==> config.mk <==
export PLATFORM = asap7
export DESIGN_NAME = eint_filter
export DESIGN_NICKNAME = d
export VERILOG_FILES = /design/src/rtl/eint_filter.sv
export SDC_FILE = /design/constraint.sdc
export NUM_CORES = 1
export LEC_CHECK = 0
export ABC_AREA = 1
export BUFFER_PORTS_ARGS = -buffer_cell BUFx2_ASAP7_75t_R
export CAP_MARGIN = 5
export CORE_ASPECT_RATIO = 0.75
export CORE_MARGIN = 1
export CORE_UTILIZATION = 45
export CORNER = TC
export CTS_CLUSTER_DIAMETER = 8
export DETAILED_ROUTE_END_ITERATION = 16
export GPL_ROUTABILITY_DRIVEN = 1
export PLACE_DENSITY_LB_ADDON = 0.05
export REMOVE_ABC_BUFFERS = 1
export SLEW_MARGIN = 20
export SYNTH_ARGS = -nofsm -noshare
export SYNTH_HDL_FRONTEND = slang
export SYNTH_SLANG_ARGS = --single-unit
==> constraint.sdc <==
# times in ps, capacitances in fF
create_clock -name clk -period 380 [get_ports clk]
set_input_delay 57 -clock clk [delete_from_list [all_inputs] [get_ports clk]]
set_output_delay 57 -clock clk [all_outputs]
set_load 2 [all_outputs]
==> src/rtl/eint_filter.sv <==
// External-interrupt conditioner: debounces a synchronized pin, detects edges/levels
// per trig_mode, and latches a pending flag presented as a masked request.
module eint_filter #(
  parameter int DEB_W = 8
) (
  input  logic             clk,
  input  logic             rst_n,
  input  logic             sig_sync,
  input  logic [DEB_W-1:0] deb_len,
  input  logic [2:0]       trig_mode,
  input  logic             irq_en,
  input  logic             pend_clr,
  output logic             sig_filt,
  output logic             edge_rise,
  output logic             edge_fall,
  output logic             irq_pend,
  output logic             irq
);

  typedef enum logic {STABLE, FILTER} state_t;

  state_t           state, state_n;
  logic [DEB_W-1:0] cnt, cnt_n;
  logic [DEB_W:0]   cnt_inc;
  logic [DEB_W:0]   len_eff;
  logic             mismatch;
  logic             upd;
  logic             set;

  // Compare at DEB_W+1 bits so a full-scale deb_len never wraps the count.
  assign cnt_inc  = {1'b0, cnt} + {{DEB_W{1'b0}}, 1'b1};
  assign len_eff  = (deb_len == '0) ? {{DEB_W{1'b0}}, 1'b1} : {1'b0, deb_len};
  assign mismatch = (sig_sync != sig_filt);
  assign upd      = mismatch && (cnt_inc >= len_eff);

  always_comb begin
    state_n = state;
    cnt_n   = '0;
    case (state)
      STABLE: begin
        if (mismatch && !upd) begin
          state_n = FILTER;
          cnt_n   = cnt_inc[DEB_W-1:0];
        end else begin
          state_n = STABLE;
        end
      end
      FILTER: begin
        if (!mismatch || upd) begin
          state_n = STABLE;
        end else begin
          cnt_n = cnt_inc[DEB_W-1:0];
        end
      end
      default: state_n = STABLE;
    endcase
  end

  always_comb begin
    set = 1'b0;
    case (trig_mode)
      3'd0:    set = edge_rise;
      3'd1:    set = edge_fall;
      3'd2:    set = edge_rise | edge_fall;
      3'd3:    set = sig_filt;
      3'd4:    set = ~sig_filt;
      default: set = 1'b0;
    endcase
  end

  always_ff @(posedge clk or negedge rst_n) begin
    if (!rst_n) begin
      state     <= STABLE;
      cnt       <= '0;
      sig_filt  <= 1'b0;
      edge_rise <= 1'b0;
      edge_fall <= 1'b0;
      irq_pend  <= 1'b0;
    end else begin
      state     <= state_n;
      cnt       <= cnt_n;
      if (upd) sig_filt <= sig_sync;
      edge_rise <= upd & sig_sync;
      edge_fall <= upd & ~sig_sync;
      // Set beats clear so an event coinciding with a clear is not lost.
      irq_pend  <= set | (irq_pend & ~pend_clr);
    end
  end

  assign irq = irq_pend & irq_en;

endmodule

==> asap7_excerpts/config.mk <==
# Some lines of asap7/config.mk
# The design's config.mk overrides what is set with ?=.
export DONT_USE_CELLS          = *x1p*_ASAP7* *xp*_ASAP7*
export DONT_USE_CELLS          += SDF* ICG*
export PLACE_DENSITY ?= 0.60
export MIN_ROUTING_LAYER       ?= M2
export MIN_CLK_ROUTING_LAYER   ?= M4
export MAX_ROUTING_LAYER       ?= M7
==> asap7_excerpts/tech.lef <==
# Some lines of asap7/lef/asap7_tech_1x_201209.lef
LAYER M1
  TYPE ROUTING ;
  DIRECTION VERTICAL ;
  PITCH 0.036 ;
  WIDTH 0.018 ;
END M1
LAYER M2
  TYPE ROUTING ;
  DIRECTION HORIZONTAL ;
  WIDTH 0.018 ;
  PITCH 0.045 0.036 ;
END M2
LAYER M3
  TYPE ROUTING ;
  DIRECTION VERTICAL ;
  PITCH 0.036 ;
  WIDTH 0.018 ;
END M3
LAYER M4
  TYPE ROUTING ;
  DIRECTION HORIZONTAL ;
  PITCH 0.048 ;
  WIDTH 0.024 ;
END M4
LAYER M5
  TYPE ROUTING ;
  DIRECTION VERTICAL ;
  PITCH 0.048 ;
  WIDTH 0.024 ;
END M5
LAYER M6
  TYPE ROUTING ;
  DIRECTION HORIZONTAL ;
  PITCH 0.064 ;
  WIDTH 0.032 ;
END M6
LAYER M7
  TYPE ROUTING ;
  DIRECTION VERTICAL ;
  PITCH 0.064 ;
  WIDTH 0.032 ;
  TYPE ROUTING ;
  DIRECTION VERTICAL ;
END M7
# Some lines of asap7/lef/asap7sc7p5t_28_R_1x_220121a.lef
SITE asap7sc7p5t
  CLASS CORE ;
  SIZE 0.054 BY 0.270 ;
END asap7sc7p5t
==> asap7_excerpts/setRC.tcl <==
# Some lines of asap7/setRC.tcl
# kohm/um and fF/um, for estimates until the routed wires are extracted.
set_layer_rc -layer M2 -resistance 4.62311E-02 -capacitance 1.84542E-01
set_layer_rc -layer M3 -resistance 3.63251E-02 -capacitance 1.53955E-01
set_layer_rc -layer M4 -resistance 2.03083E-02 -capacitance 1.89434E-01
set_layer_rc -layer M5 -resistance 1.93005E-02 -capacitance 1.71593E-01
set_layer_rc -layer M6 -resistance 1.18619E-02 -capacitance 1.76146E-01
set_layer_rc -layer M7 -resistance 1.25311E-02 -capacitance 1.47030E-01
set_wire_rc -signal -resistance 3.23151E-02 -capacitance 1.73323E-01
set_wire_rc -clock -resistance 5.13971E-02 -capacitance 1.44549E-01
==> asap7_excerpts/cells.lib <==
/* An excerpt, not the whole library; the values are those that the flow read. It holds, for a
   selection of cell families, the type with the most instances after synthesis. Some cells of the
   worst setup path after layout are included. Delay tables are given for some arcs of that path,
   cut to the rows and columns near its slews and loads. Of an arc's conditions, only those that set
   its delay on the path are kept. Units and nominal conditions, the same in each file, are given
   once. Other cells, attributes and tables are omitted. */
/* asap7/lib/NLDM/asap7sc7p5t_AO_RVT_TT_nldm_211120.lib.gz */
library (asap7sc7p5t_AO_RVT_TT_nldm_211120) {
  delay_model : table_lookup;
  capacitive_load_unit (1,ff);
  leakage_power_unit : "1pW";
  time_unit : "1ps";
  voltage_unit : "1V";
  nom_temperature : 25;
  nom_voltage : 0.7;
  operating_conditions (PVT_0P7V_25C) {
    process : 1;
    temperature : 25;
    voltage : 0.7;
  }
  lu_table_template (delay_template_7x7_x1) {
    variable_1 : input_net_transition;
    variable_2 : total_output_net_capacitance;
  }
  cell (AOI21x1_ASAP7_75t_R) {
    area : 0.11664;
    pin (Y) {
      direction : output;
      function : "(!A1 * !B) + (!A2 * !B)";
      timing () {
        related_pin : "A2";
        timing_sense : negative_unate;
        timing_type : combinational;
        cell_fall (delay_template_7x7_x1) {
          index_1 ("5, 10, 20");
          index_2 ("2.88, 5.76, 11.52, 23.04");
          values ( \
            "14.0489, 22.2616, 38.611, 71.2848", \
            "15.2868, 23.5011, 39.8788, 72.515", \
            "17.7008, 25.9404, 42.3269, 74.9015" \
          );
        }
      }
    }
    pin (A1) {
      direction : input;
      capacitance : 1.11252;
      rise_capacitance : 1.09883;
      fall_capacitance : 1.11252;
    }
    pin (A2) {
      direction : input;
      capacitance : 0.963289;
      rise_capacitance : 0.963289;
      fall_capacitance : 0.962465;
    }
    pin (B) {
      direction : input;
      capacitance : 1.13437;
      rise_capacitance : 1.13437;
      fall_capacitance : 1.1324;
    }
  }
}
/* asap7/lib/NLDM/asap7sc7p5t_INVBUF_RVT_TT_nldm_220122.lib.gz */
library (asap7sc7p5t_INVBUF_RVT_TT_nldm_211120) {
  lu_table_template (delay_template_7x7_x1) {
    variable_1 : input_net_transition;
    variable_2 : total_output_net_capacitance;
  }
  cell (INVx1_ASAP7_75t_R) {
    area : 0.04374;
    leakage_power () {
      value : 51.1588;
    }
    pin (Y) {
      direction : output;
      function : "!A";
    }
    pin (A) {
      direction : input;
      capacitance : 0.619928;
      rise_capacitance : 0.619928;
      fall_capacitance : 0.619647;
    }
  }
  cell (INVx3_ASAP7_75t_R) {
    area : 0.0729;
    pin (Y) {
      direction : output;
      function : "!A";
      timing () {
        related_pin : "A";
        timing_sense : negative_unate;
        timing_type : combinational;
        cell_rise (delay_template_7x7_x1) {
          index_1 ("20, 40, 80");
          index_2 ("2.88, 5.76");
          values ( \
            "12.6132, 17.0909", \
            "17.0825, 23.2044", \
            "23.0968, 31.5099" \
          );
        }
      }
    }
    pin (A) {
      direction : input;
      capacitance : 1.76686;
      rise_capacitance : 1.76574;
      fall_capacitance : 1.76686;
    }
  }
}
/* asap7/lib/NLDM/asap7sc7p5t_OA_RVT_TT_nldm_211120.lib.gz */
library (asap7sc7p5t_OA_RVT_TT_nldm_211120) {
  cell (OAI21x1_ASAP7_75t_R) {
    area : 0.11664;
    leakage_power () {
      value : 140.085;
    }
    pin (Y) {
      direction : output;
      function : "(!A1 * !A2) + (!B)";
    }
    pin (A1) {
      direction : input;
      capacitance : 1.1124;
      rise_capacitance : 1.1124;
      fall_capacitance : 1.09705;
    }
    pin (A2) {
      direction : input;
      capacitance : 0.952497;
      rise_capacitance : 0.952497;
      fall_capacitance : 0.952422;
    }
    pin (B) {
      direction : input;
      capacitance : 1.25069;
      rise_capacitance : 1.24855;
      fall_capacitance : 1.25069;
    }
  }
}
/* asap7/lib/NLDM/asap7sc7p5t_SEQ_RVT_TT_nldm_220123.lib */
library (asap7sc7p5t_SEQ_RVT_TT_nldm_220123) {
  cell (DFFASRHQNx1_ASAP7_75t_R) {
    area : 0.37908;
    leakage_power () {
      value : 288.555;
    }
    pin (QN) {
      direction : output;
      function : "IQN";
    }
    pin (CLK) {
      direction : input;
      capacitance : 0.462899;
      rise_capacitance : 0.462899;
      fall_capacitance : 0.461096;
    }
    pin (D) {
      direction : input;
      capacitance : 0.561679;
      rise_capacitance : 0.561679;
      fall_capacitance : 0.558755;
    }
    pin (RESETN) {
      direction : input;
      capacitance : 0.73979;
      rise_capacitance : 0.73979;
      fall_capacitance : 0.737324;
    }
    pin (SETN) {
      direction : input;
      capacitance : 1.07945;
      rise_capacitance : 1.07724;
      fall_capacitance : 1.07945;
    }
    ff (IQN,IQNN) {
      clear : "!SETN";
      clocked_on : "CLK";
      next_state : "!D";
      preset : "!RESETN";
    }
  }
}
/* asap7/lib/NLDM/asap7sc7p5t_SIMPLE_RVT_TT_nldm_211120.lib.gz */
library (asap7sc7p5t_SIMPLE_RVT_TT_nldm_211120) {
  lu_table_template (delay_template_7x7_x1) {
    variable_1 : input_net_transition;
    variable_2 : total_output_net_capacitance;
  }
  cell (AND3x1_ASAP7_75t_R) {
    area : 0.08748;
    leakage_power () {
      value : 100.76;
    }
    pin (Y) {
      direction : output;
      function : "(A * B * C)";
    }
    pin (A) {
      direction : input;
      capacitance : 0.589755;
      rise_capacitance : 0.589102;
      fall_capacitance : 0.589755;
    }
    pin (B) {
      direction : input;
      capacitance : 0.553015;
      rise_capacitance : 0.553015;
      fall_capacitance : 0.541101;
    }
    pin (C) {
      direction : input;
      capacitance : 0.55229;
      rise_capacitance : 0.55229;
      fall_capacitance : 0.539277;
    }
  }
  cell (FAx1_ASAP7_75t_R) {
    area : 0.20412;
    pin (CON) {
      direction : output;
      function : "(!A * !B) + (!A * !CI) + (!B * !CI)";
      timing () {
        related_pin : "CI";
        timing_sense : negative_unate;
        timing_type : combinational;
        when : "(!A * B)";
        cell_rise (delay_template_7x7_x1) {
          index_1 ("10, 20, 40");
          index_2 ("0.72, 1.44");
          values ( \
            "20.0723, 25.8776", \
            "23.0903, 28.9828", \
            "29.4827, 35.5839" \
          );
        }
      }
    }
    pin (SN) {
      direction : output;
      function : "(A * B * !CI) + (A * !B * CI) + (!A * B * CI) + (!A * !B * !CI)";
    }
    pin (A) {
      direction : input;
      capacitance : 1.82696;
      rise_capacitance : 1.82329;
      fall_capacitance : 1.82696;
    }
    pin (B) {
      direction : input;
      capacitance : 1.99671;
      rise_capacitance : 1.99586;
      fall_capacitance : 1.99671;
    }
    pin (CI) {
      direction : input;
      capacitance : 1.49446;
      rise_capacitance : 1.4923;
      fall_capacitance : 1.49446;
    }
  }
  cell (NAND2x2_ASAP7_75t_R) {
    area : 0.1458;
    pin (Y) {
      direction : output;
      function : "(!A) + (!B)";
      timing () {
        related_pin : "A";
        timing_sense : negative_unate;
        timing_type : combinational;
        cell_rise (delay_template_7x7_x1) {
          index_1 ("10, 20");
          index_2 ("1.44, 2.88");
          values ( \
            "12.0015, 14.9962", \
            "15.6461, 18.69" \
          );
        }
      }
    }
    pin (A) {
      direction : input;
      capacitance : 1.92205;
      rise_capacitance : 1.92205;
      fall_capacitance : 1.84754;
    }
    pin (B) {
      direction : input;
      capacitance : 2.03952;
      rise_capacitance : 2.03814;
      fall_capacitance : 2.03952;
    }
  }
  cell (NOR2x1_ASAP7_75t_R) {
    area : 0.08748;
    leakage_power () {
      value : 82.0628;
    }
    pin (Y) {
      direction : output;
      function : "(!A * !B)";
    }
    pin (A) {
      direction : input;
      capacitance : 1.00136;
      rise_capacitance : 0.963743;
      fall_capacitance : 1.00136;
    }
    pin (B) {
      direction : input;
      capacitance : 1.01718;
      rise_capacitance : 1.01718;
      fall_capacitance : 1.01471;
    }
  }
  cell (NOR2x2_ASAP7_75t_R) {
    area : 0.1458;
    pin (Y) {
      direction : output;
      function : "(!A * !B)";
      timing () {
        related_pin : "A";
        timing_sense : negative_unate;
        timing_type : combinational;
        cell_fall (delay_template_7x7_x1) {
          index_1 ("20, 40, 80, 160");
          index_2 ("2.88, 5.76");
          values ( \
            "16.426, 21.2654", \
            "21.9103, 27.9938", \
            "29.2631, 37.7358", \
            "39.7277, 51.1371" \
          );
        }
      }
    }
    pin (A) {
      direction : input;
      capacitance : 1.93079;
      rise_capacitance : 1.86264;
      fall_capacitance : 1.93079;
    }
    pin (B) {
      direction : input;
      capacitance : 2.05083;
      rise_capacitance : 2.05083;
      fall_capacitance : 2.04352;
    }
  }
}
* Word-level counts from Yosys, hierarchy flattened
Index checks and enable logic that the tools add are counted.
** Operators by class
- $add $sub $neg :: 1
- Order comparisons :: 1
- Equal/unequal tests :: 5
- Mux-type cells :: 8
- Bitwise gates (word level) :: 10
- Reductions and logical operators :: 7
** Operator list (number)
- $mux W8 :: 3
- $pmux W8 S2 :: 1
- $add A8 B1 Y9 const B :: 1
- $ge A9 B8 Y1 :: 1
- $logic_not A8 Y1 :: 1
- $eq A3 B2 Y1 const B :: 2
- $pmux W1 S5 :: 1
- $and A1 B1 Y1 :: 4
- $not A1 Y1 :: 4
- $eq A3 B1 Y1 const B :: 1
- $eq A3 B3 Y1 const B :: 1
- $logic_not A3 Y1 :: 1
- $logic_and A1 B1 Y1 :: 2
- $logic_not A1 Y1 :: 2
- $mux W1 :: 2
- $or A1 B1 Y1 :: 2
- $pmux W1 S2 :: 1
- $logic_or A1 B1 Y1 :: 1
- $ne A1 B1 Y1 :: 1
** Storage, ports and cells
- Register bits after elaboration :: 13
- Input port bits :: 16
- Output and inout port bits :: 5
- Word-level logic and storage cells :: 38

* Depth between registers and ports, before layout
- Depth in word-level cells :: 8
- Depth in mapped cells :: 11
- Gate-level depth less buffers :: 11

* Least setup slack after synthesis
Ideal clock, no wire load.
- Path type :: register to register
- Start point :: register cnt[0]
- End point :: register sig_filt
- Library setup time :: 20.9 ps
- Arrival :: 326.8 ps
- Path slack :: 32.3 ps
- Stages on the path, launching flop included :: 12
- Cell sequence :: DFFASRHQNx1 NOR2x2 NAND2x2 NOR2x2 FAx1 INVx1 NAND3x1 NOR3x1 AOI21x1 INVx3 NAND2x2 NAND2x2
** Between the ends
- Word-level cells in the longest chain between the ends :: 3
** Ends and longest elaborated chain
- start: declaration :: RTL line 23 : logic [DEB_W-1:0] cnt, cnt_n;
- start signal: assignment :: RTL line 81 : cnt <= cnt_n;
- $add A8 B1 Y9 :: RTL line 31 : assign cnt_inc = {1'b0, cnt} + {{DEB_W{1'b0}}, 1'b1};
- $ge A9 B8 Y1 :: RTL line 34 : assign upd = mismatch && (cnt_inc >= len_eff);
- $logic_and A1 B1 Y1 :: RTL line 34
- end signal: assignment :: RTL line 82 : if (upd) sig_filt <= sig_sync;
- end: declaration :: RTL line 13 : output logic sig_filt,
No other way between the ends.
A chain may end at the register's enable or synchronous reset.

* Worst setup path in the final report
- Start point :: register cnt[1]
- End point :: register sig_filt
Same word-level chain as after synthesis.

* Use of the excerpt's cells after synthesis
** Cells by type
- INVx1 :: number 27, area of all instances 1.181 µm²
- NOR2x1 :: number 14, area of all instances 1.225 µm²
- DFFASRHQNx1 :: number 12, area of all instances 4.549 µm²
- OAI21x1 :: number 10, area of all instances 1.166 µm²
- AND3x1 :: number 8, area of all instances 0.700 µm²
- NAND2x2 :: number 6, area of all instances 0.875 µm²
- AOI21x1 :: number 6, area of all instances 0.700 µm²
- NOR2x2 :: number 3, area of all instances 0.437 µm²
- INVx3 :: number 2, area of all instances 0.146 µm²
- FAx1 :: number 1, area of all instances 0.204 µm²
- other types (13) :: number 35, area of all instances 4.068 µm²
- total :: number 124, area of all instances 15.251 µm²

* Cell delays on the worst setup path of the routed design
Extracted parasitics: loads include the wires, and delays are computed at the effective capacitance, not at the whole load.
** Launch
- Path type :: register to register
- Clock arrival at the launching flip-flop :: 40.2 ps
** Arc by arc
- DFFASRHQNx1 :: arc CLK -> QN, edge in and out rise -> rise, wire delay to the input 0.0 ps, input transition 21.0 ps, output load 3.87 fF, arc delay 75.1 ps
- NOR2x2 :: arc A -> Y, edge in and out rise -> fall, wire delay to the input 0.3 ps, input transition 49.0 ps, output load 2.92 fF, arc delay 23.5 ps
- NAND2x2 :: arc B -> Y, edge in and out fall -> rise, wire delay to the input 0.4 ps, input transition 23.9 ps, output load 5.35 fF, arc delay 22.8 ps
- NOR2x2 :: arc A -> Y, edge in and out rise -> fall, wire delay to the input 1.1 ps, input transition 34.3 ps, output load 2.89 fF, arc delay 20.3 ps
- FAx1 :: arc CI -> CON, edge in and out fall -> rise, wire delay to the input 0.2 ps, input transition 20.5 ps, output load 1.29 fF, arc delay 27.9 ps
- FAx1 :: arc CON -> SN, edge in and out rise -> fall, wire delay to the input 0.0 ps, input transition 43.8 ps, output load 0.70 fF, arc delay 18.7 ps
- INVx1 :: arc A -> Y, edge in and out fall -> rise, wire delay to the input 0.0 ps, input transition 27.2 ps, output load 1.31 fF, arc delay 16.4 ps
- NAND3x1 :: arc B -> Y, edge in and out rise -> fall, wire delay to the input 0.1 ps, input transition 18.8 ps, output load 1.25 fF, arc delay 13.2 ps
- NOR3x1 :: arc C -> Y, edge in and out fall -> rise, wire delay to the input 0.0 ps, input transition 16.2 ps, output load 1.01 fF, arc delay 16.1 ps
- AOI21x1 :: arc A2 -> Y, edge in and out rise -> fall, wire delay to the input 0.1 ps, input transition 18.2 ps, output load 8.48 fF, arc delay 32.3 ps
- INVx3 :: arc A -> Y, edge in and out fall -> rise, wire delay to the input 1.9 ps, input transition 60.6 ps, output load 4.20 fF, arc delay 23.4 ps
- NAND2x2 :: arc B -> Y, edge in and out rise -> fall, wire delay to the input 0.3 ps, input transition 28.0 ps, output load 3.17 fF, arc delay 15.2 ps
- NAND2x2 :: arc A -> Y, edge in and out fall -> rise, wire delay to the input 0.2 ps, input transition 17.9 ps, output load 0.67 fF, arc delay 13.3 ps
** End of the path
- Arrival :: 363.1 ps
- Data required time :: 404.2 ps
- Path slack :: 41.1 ps

==> metrics <==
Residual DRC=0; CTS max path bufs=2; most common cell after layout, fill and taps aside=INVx1; global-route wire length before repair=428 um; final WL=246 um; Post-CTS Repair Setup Buffers=0; final hold viol count=0; CP max stage delay=75 ps; Initial Util=46.86%; largest cells by area after synthesis=DFFASRHQNx1, NOR2x1, INVx1, OAI21x1, NAND3x1; Final nets=180; area delta synth->final=23.90%; family with the most delay on the worst path=simple AND/OR/NAND/NOR gates; Num Clock Sinks=12; Worst Path Class, Setup=reg2reg; fin crit period=338.9 ps; Port Buffers=20; vias=1061; Gate Count Post-Synth=124; worst-case vdd ir drop=0.002318 V; largest net degree at the start of global routing=13; number of CTS-inserted buffers=3; DR WL/cell=1.242 um; #FFs+latches synth=12; endpoints failing setup=0; library cells used by synthesis=23; GR Overflow Total=0; P per Cell Area=6702 nW/um^2; Synth top area share=29.83%; Post-Syn Area=15.25 um^2; HPWL Detailed=219.3 um; M2 WL=101 um; final setup TNS=0 ps; CP Buf/Inv Count=2; Setup Skew=3.210 ps; Max Freq=2.951 GHz; Worst Tran Pin Value=82.57 ps; gr usage total=5.408%; crit-path most repeated cell=NAND2x2; clock slew at the register clock pins of the worst setup and hold paths=21 ps; DR WL M4=20 um; CP endpoint kind=flip-flop; share of cells above drive strength 1=30.86%; most frequent cells in the layout=INVx1, BUFx2, NOR2x1; clock latency on the worst-skew pair=41 ps; initial DRC count=8; final worst setup slack=41.12 ps; htree depth=1; final slew viol count=0; # IOs=21; Core Region=32.54 um^2; chip height=7.042 um; placement row count=18; Hold WC Path Type=in2async; Crit-path slowest cell=DFFASRHQNx1; Layout Cells excl Fill=198; YS warnings=1; Avg Inst Size Synth=0.1230 um^2; Detailed Routing Iterations Pass 1=2; Post-Place Setup Slack=42.25 ps; WP data required=404 ps; Startpoint Class=flip-flop; die area=61.42 um^2; maxcap violations=0; antenna-violating nets left=0; root buf cell=BUFx2; RSZ-0062 raised after global routing=false; cts repair resizes=0; Post-Place Cells=194; CP max FO=9; Data arrival, critical path=363 ps; die width=8.722 um; fillers=181; leakage power=0.01318 uW; n_diodes=0; register area share after synthesis=29.83%; hold_buf cts=0; critical-path cell list=NOR2x2 -> NAND2x2 -> NOR2x2 -> FAx1 -> INVx1 -> NAND3x1 -> NOR3x1 -> AOI21x1 -> INVx3 -> NAND2x2 -> NAND2x2; vias in the first global route=1071; Via density=5.359; post-synth top area cell=DFFASRHQNx1; relative slew slack=74.20%; Placer Congestion=0.4986; outcome=completed; period utilization=89.18%; CTS tree=done; routed wire length on M3=115 um
==> report_power, final <==
group	total, uW	leakage [uW]	internal, uW	switching (uW)
Sequential	38.5	0.00177	31.9	6.63
Combinational	59.3	0.0110	23.8	35.5
Clock	28.8	0.000443	16.8	12.0
Total	127	0.0132	72.5	54.2
==> cells by family after synthesis <==
kind of cell / count (synthesis) / share of synthesized area (%)
and+or+nand+nor: 54 / 39.20
buffers and inverters: 31 / 9.465
AOI/OAI and AO/OA: 22 / 16.63
DFF: 12 / 29.83
xor gates and xnor gates: 3 / 3.250
adders and majority gates: 1 / 1.338
other: 1 / 0.2868
==> routing by layer <==
layer,up-vias,global-route usage [%],part of all wire (%)
M3,46,10.48,47
M2,557,12.06,41
M7,-,0,0
M1,443,-,-
M6,0,0,0
M4,15,2.517,8.1
M5,0,1.425,3.7
==> cells in the mapped netlist <==
cell type	count
INVx2	2
INVx3	2
FAx1	1
AND3x1	8
OA21x2	2
NAND2x2	6
AO221x1	1
AOI22x1	1
DFFASRHQNx1	12
NAND3x1	6
INVx1	27
XNOR2x2	1
NAND2x1	7
OAI21x1	10
NOR2x2	3
AOI21x1	6
AND2x2	6
XOR2x1	1
NOR2x1	14
AO21x1	2
NOR3x1	4
TIEHIx1	1
XOR2x2	1
==> worst reg2reg max path: cells and delay by family (launching register included) <==
family | cells | stage delay (ps)
flip-flops | 1 | 75
AO/OA/AOI/OAI | 1 | 32
adder cells (fa/ha/maj) | 1 | 47
buffers and inverters | 2 | 42
AND/OR/NAND/NOR | 7 | 127
==> metrics by stage <==
stage | hold WS, ps | power [uW] | cell area (um^2) | utilization (%)
final | 13.17 | 126.6 | 18.90 | 58.06
after global routing | 13.08 | 131.4 | 18.90 | 58.06
after CTS | 13.14 | 127.2 | 18.90 | 58.06
after detailed placement | 62.01 | 98.58 | 18.50 | 56.85
after global placement | 62.29 | 98.25 | 18.50 | 56.85
after floorplan | 35.84 | 84.77 | 15.73 | -
==> sequential cells by signal, indices dropped and copies added (netlist names) <==
signal     flops
cnt            8
edge_fall      1
edge_rise      1
irq_pend       1
sig_filt       1
==> layout make-up <==
type                    instances  area, um^2  share of cell area [%]
well taps                      36       1.050                   5.556
tie cells                      12      0.5249                   2.778
clock buffers                   4      0.3937                   2.083
flip-flops and latches         12       4.549                   24.07
inverters                      31       1.443                   7.639
repair buffers                 23       1.720                   9.105
multi-input cells              80       9.215                   48.77
==> final timing paths <==
kind / startpoint / endpoint / slack [ps] / cells after the start
setup / recovery: cnt[1] / sig_filt / 41 / 11
hold / removal: rst_n / irq_pend / 13 / 1
setup reg to reg: cnt[1] / sig_filt / 41 / 11
hold reg to reg: irq_pend / irq_pend / 79 / 2
max in group asynchronous: rst_n / cnt[7] / 349 / 1
min in group clk: sig_sync / sig_filt / 40 / 3
No activity file was read; power rests on OpenSTA's default activity.
